**config.mk**
```make
export PLATFORM = asap7
export DESIGN_NAME = pcileech_bar_rsp_arbiter
export DESIGN_NICKNAME = d
export VERILOG_FILES = /design/src/rtl/pcileech_bar_rsp_arbiter.sv
export SDC_FILE = /design/constraint.sdc
export NUM_CORES = 2
export LEC_CHECK = 0
export BUFFER_PORTS_ARGS = -buffer_cell BUFx2_ASAP7_75t_R
export CORE_MARGIN = 1.2
export CORE_UTILIZATION = 61
export CORNER = BC
export DETAILED_ROUTE_END_ITERATION = 16
export GPL_ROUTABILITY_DRIVEN = 0
export PLACE_DENSITY = 0.78
export SKIP_LAST_GASP = 1
export SLEW_MARGIN = 40
export SYNTH_ARGS = -nofsm -noshare
export SYNTH_HDL_FRONTEND = slang
export SYNTH_SLANG_ARGS = --single-unit
```
**constraint.sdc**
```tcl
# times in ps, capacitances in fF
create_clock -name clk -period 310 [get_ports clk]
set_clock_uncertainty 15 [all_clocks]
set_input_delay 0 -clock clk [delete_from_list [all_inputs] [get_ports clk]]
set_output_delay 0 -clock clk [all_outputs]
set_load 3 [all_outputs]
```
**src/rtl/pcileech_bar_rsp_arbiter.sv**
```systemverilog
// Merges BAR read responses from NSRC sources into one registered valid/ready stream.
// Define BAR_RSP_ARB_RR_EN for round-robin arbitration; otherwise lowest index wins.
module pcileech_bar_rsp_arbiter #(
  parameter int NSRC  = 3,
  parameter int DEPTH = 4
) (
  input  logic                 clk,
  input  logic                 rst,
  input  logic [NSRC*88-1:0]   src_rsp_ctx,
  input  logic [NSRC*32-1:0]   src_rsp_data,
  input  logic [NSRC-1:0]      src_rsp_valid,
  output logic [87:0]          rsp_ctx,
  output logic [31:0]          rsp_data,
  output logic                 rsp_valid,
  input  logic                 rsp_ready,
  output logic [NSRC-1:0]      src_ovf,
  output logic                 busy
);

  localparam int AW = (DEPTH > 1) ? $clog2(DEPTH) : 1;
  localparam int GW = (NSRC > 1) ? $clog2(NSRC) : 1;
  localparam int EW = 120;
  localparam logic [AW:0] FULL_CNT = (AW+1)'(DEPTH);

  logic [EW-1:0]   mem    [NSRC][DEPTH];
  logic [AW-1:0]   wr_ptr [NSRC];
  logic [AW-1:0]   rd_ptr [NSRC];
  logic [AW:0]     cnt    [NSRC];
  logic [NSRC-1:0] nonempty;
  logic [NSRC-1:0] full;
  logic [NSRC-1:0] push;
  logic [NSRC-1:0] pop;
  logic            load;
  logic            grant_vld;
  logic [GW-1:0]   grant;
  logic [EW-1:0]   head_p0;

  assign load = !rsp_valid || rsp_ready;
  assign busy = (|nonempty) || rsp_valid;

  // A full FIFO still accepts a strobe when its head leaves in the same cycle.
  always_comb begin
    nonempty = '0;
    full     = '0;
    pop      = '0;
    push     = '0;
    for (int i = 0; i < NSRC; i++) begin
      nonempty[i] = (cnt[i] != '0);
      full[i]     = (cnt[i] == FULL_CNT);
      pop[i]      = load && grant_vld && (grant == GW'(i));
      push[i]     = src_rsp_valid[i] && (!full[i] || pop[i]);
    end
  end

`ifdef BAR_RSP_ARB_RR_EN
  logic [GW-1:0] rr_ptr;
  int            idx;

  always_comb begin
    grant_vld = 1'b0;
    grant     = '0;
    idx       = 0;
    for (int k = 0; k < NSRC; k++) begin
      idx = int'(rr_ptr) + k;
      if (idx >= NSRC) idx = idx - NSRC;
      if (!grant_vld && nonempty[idx[GW-1:0]]) begin
        grant_vld = 1'b1;
        grant     = idx[GW-1:0];
      end
    end
  end

  always_ff @(posedge clk or posedge rst) begin
    if (rst) begin
      rr_ptr <= '0;
    end else if (load && grant_vld) begin
      rr_ptr <= (grant == GW'(NSRC-1)) ? '0 : grant + 1'b1;
    end
  end
`else
  always_comb begin
    grant_vld = 1'b0;
    grant     = '0;
    for (int k = NSRC-1; k >= 0; k--) begin
      if (nonempty[k]) begin
        grant_vld = 1'b1;
        grant     = GW'(k);
      end
    end
  end
`endif

  // FIFO storage carries no reset; pointers and counts define what is valid.
  always_ff @(posedge clk) begin
    for (int i = 0; i < NSRC; i++) begin
      if (push[i]) mem[i][wr_ptr[i]] <= {src_rsp_ctx[88*i +: 88], src_rsp_data[32*i +: 32]};
    end
  end

  always_ff @(posedge clk or posedge rst) begin
    if (rst) begin
      for (int i = 0; i < NSRC; i++) begin
        wr_ptr[i] <= '0;
        rd_ptr[i] <= '0;
        cnt[i]    <= '0;
      end
      src_ovf <= '0;
    end else begin
      for (int i = 0; i < NSRC; i++) begin
        if (push[i]) wr_ptr[i] <= wr_ptr[i] + 1'b1;
        if (pop[i])  rd_ptr[i] <= rd_ptr[i] + 1'b1;
        case ({push[i], pop[i]})
          2'b10:   cnt[i] <= cnt[i] + 1'b1;
          2'b01:   cnt[i] <= cnt[i] - 1'b1;
          default: cnt[i] <= cnt[i];
        endcase
        if (src_rsp_valid[i] && !push[i]) src_ovf[i] <= 1'b1;
      end
    end
  end

  always_comb head_p0 = mem[grant][rd_ptr[grant]];

  // Output stage: holds while stalled, reloads or empties whenever load is high.
  always_ff @(posedge clk or posedge rst) begin
    if (rst) begin
      rsp_valid <= 1'b0;
      rsp_ctx   <= '0;
      rsp_data  <= '0;
    end else if (load) begin
      rsp_valid <= grant_vld;
      if (grant_vld) {rsp_ctx, rsp_data} <= head_p0;
    end
  end

endmodule
```
==> summary.txt <==
Outcome
  • Result of the run: finished with violations
  • Failing checks: negative setup slack

Global route
  • All-layer global routing usage: 18.17%
  • Wire length of the first global-routing pass: 42.81 mm
  • Maximum number of pins on one net before global-route repair: 130
  • Global route overflow: 0
  • Number of global-route vias before repair: 73420

Timing
  • Min Tclk post-route: 329.6 ps
  • Endpoints failing hold: 0
  • Transition at the pin with the smallest max-transition slack: 191.5 ps
  • Post-Route Hold Slack: 3.361 ps
  • Pins over their slew limit: 0
  • Fin worst setup slack: -19.62 ps
  • Max-Slew Margin vs Limit: 40.14%
  • Setup repair after global routing missed its margin: true
  • Final clock period utilization by the worst path: 106.3%
  • Setup TNS: -1182 ps
  • Max Freq: 3034 MHz
  • Number of failing setup endpoints in the final timing report: 191

Power
  • Power density over the cells: 38180 nW/um2
  • LEAKAGE: 778.0 nW
  • Maximum vdd ir drop: 18.55 mV
  • Pwr Total: 50.74 mW

Place
  • Number of buffers inserted by port buffering: 490
  • Dpl hpwl: 16.78 mm
  • Instance area at placement: 1043 um2
  • Number of cells in the design after placement: 7715

Synthesis
  • Number of cells produced by synthesis: 7111
  • Adder-Cell Fraction of Synth Area: 0%
  • Area share of xor/xnor cells in the synthesized design: 0.3024%
  • Number of warnings printed during yosys synthesis: 2
  • Area fraction in compound gates after synthesis: 28.71%
  • Netlist Area Pre-Place: 1008 um2
  • Largest family of logic cells by synthesized area: compound AO/OA/AOI/OAI gates
  • Number of distinct standard cells referenced by the synthesized netlist: 36
  • Part of the Yosys area used for sequential elements: 47.13%
  • Register bit total from synthesis: 1585
  • Simple-gate area share of the yosys netlist: 17.31%
  • Avg Cell Area, Syn: 0.1417 um2

Worst setup path
  • Endpoint required time on the critical path: 374 ps
  • Crit. End Element: flop
  • Max Fanout on Critical Path: 28
  • Kind of critical path: flop to flop
  • CP arrival: 394 ps
  • Kind of launch point of the worst setup path: flop

CTS
  • Clock buffer count from CTS: 79
  • Total number of clock tree sinks: 1585
  • CTS tree: done
  • Max Root-Sink Buffers: 3
  • Source-to-sink clock delay at the later pin of the worst-skew pair: 88 ps
  • Worst-path clk slew: 22 ps
  • Clk root buf: BUFx8_ASAP7_75t_R
  • CTS H-tree lvls: 3

Routing
  • Post-route DRC: 0
  • Avg WL per Cell: 3.209 um
  • Overall via count from detail_route: 95940
  • Via density per instance: 8.591
  • Detailed-routed wire length on M4: 6.371 mm
  • Wire length on M2: 9.424 mm
  • Detail Route Antenna Nets: 0
  • Routed wire length: 35.84 mm
  • Number of iterations in the first detailed-routing pass: 5
  • Wire length on M3: 17.65 mm
  • Detailed router's first-iteration violation count: 3466

Die
  • Initial Util: 61.76%
  • Total die area: 1853 um2
  • Core Rows: 149
  • Die width: 43.04 um
  • # IOs: 491
  • Total core area: 1631 um2
  • Die H: 43.04 um

Layout
  • Most common cell after layout, fill and taps aside: BUFx2_ASAP7_75t_R
  • Final Non-Filler Cells: 11170
  • Inserted Diodes: 0
  • Synth-to-layout area growth: 31.90%
  • Nets: 11100
  • Fraction of final layout cells with drive strength greater than 1: 49.31%
  • Highest-count cells in the layout ignoring fill and taps: BUFx2_ASAP7_75t_R (3702), NOR2x1_ASAP7_75t_R (1441), DFFHQNx1_ASAP7_75t_R (1440)
  • Area of all placed cells without fillers: 1329 um2

Job
  • Number of max-cap violations: 0

Worst hold path
  • Worst min-delay path category: input pin to flop
==> kinds of logic after synthesis <==
logic type,count (synthesis)
AOI/OAI and AO/OA,2667
and+or+nand+nor,1986
DFF,1585
buffers and inverters,853
xor gates and xnor gates,19
other,1
==> final cells by class <==
type                    instances  area, um2
flip-flops and latches       1585      474.9
multi-input cells            4676      469.1
repair buffers               4102      327.4
fillers                      5767      302.6
clock buffers                 119      30.90
well taps                     373      10.88
tie cells                     145      6.342
inverters                     140      6.153
clock inverters                28      3.251
==> final timing paths <==
check | endpoint | slack, ps | cells past startpoint | startpoint
min | mem[0][429] | 3 | 9 | src_rsp_ctx[37]
min reg2reg | rsp_data[9] | 23 | 1 | rsp_data[9]
max in group asynchronous | rsp_data[18] | 159 | 10 | rst
max reg2reg | mem[1][44] | -20 | 11 | cnt[8]
min in group asynchronous | rsp_ctx[41] | 16 | 9 | rst
max | mem[1][44] | -20 | 11 | cnt[8]
==> per-layer routing <==
| layer | vias to the layer above | track usage [%] | share of wire [%] |
|---|---|---|---|
| M4 | 2135 | 4.794 | 18 |
| M5 | 66 | 4.525 | 6.4 |
| M3 | 12310 | 38.31 | 49 |
| M1 | 32400 | - | - |
| M2 | 49000 | 40.86 | 26 |
| M6 | 33 | 0 | 0.14 |
| M7 | - | 0 | 0.11 |
==> worst max-delay path, stage by stage, from the launching register on <==
cell	delay [ps]
DFFASRHQNx1_ASAP7_75t_R	49
BUFx3_ASAP7_75t_R	16
AND3x4_ASAP7_75t_R	23
BUFx3_ASAP7_75t_R	15
AO211x2_ASAP7_75t_R	28
AND4x2_ASAP7_75t_R	27
BUFx2_ASAP7_75t_R	18
BUFx6f_ASAP7_75t_R	19
BUFx6f_ASAP7_75t_R	25
NOR2x1_ASAP7_75t_R	16
AO21x1_ASAP7_75t_R	18
BUFx2_ASAP7_75t_R	14
==> power by group <==
group          total [mW]  switching [mW]  internal (mW)
combinational        26.7            12.1           14.6
sequential           18.3            3.20           15.1
clock                5.74            2.88           2.85
total                50.7            18.2           32.5
==> repair_timing <==
| item | 4_1_cts | 5_1_grt |
|---|---|---|
| endpoints found under the hold margin | 1690 | 907 |
| gates cloned | 0 | 30 |
| pin swaps | 3 | 165 |
| endpoints found under the setup margin | 93 | 132 |
| setup buffers | 8 | 73 |
| resized for setup | 2 | 107 |
| hold buffers | 1576 | 1622 |
==> metrics by stage <==
| stage | setup WS, ps | utilization [%] |
|---|---|---|
| CTS | 0.3741 | 73.11 |
| floorplan | 23.83 | - |
| finish | -19.62 | 81.46 |
| detailed placement | -11.21 | 63.94 |
| global route | -21.07 | 81.46 |
| global placement | -7.917 | 63.94 |
==> synthesized netlist by cell type (all sizes together) <==
library cell  number  area share (%)
NOR2            1446              13
AO21            1445              13
DFFHQN          1440              42
BUF              713             5.9
OA211            482             5.6
AND3             373             3.2
AO221            360             5.2
DFFASRHQN        145             5.5
INV              140            0.61
OAI21            126             1.5
OR2              123             1.1
OA22             120             1.7
OA33             120             1.7
XNOR2             17            0.27
NAND2             12            0.11
OR3               10           0.087
AND2               8           0.081
OA21               7           0.071
AND4               6           0.062
OR4                5           0.051
NAND3              3           0.061
AO31               2           0.046
OA31               2           0.043
XOR2               2           0.032
AO211              1           0.023
AO32               1           0.012
OAI22              1           0.014
TIEHI              1          0.0043
==> flip-flops by register name, summed over array words and instances, names as in the netlist <==
name       flops
rsp_valid      1
wr_ptr         6
src_ovf        3
rsp_data      32
cnt            9
rsp_ctx       88
mem         1440
rd_ptr         6
Note: power is estimated with default switching activity, not from simulation.
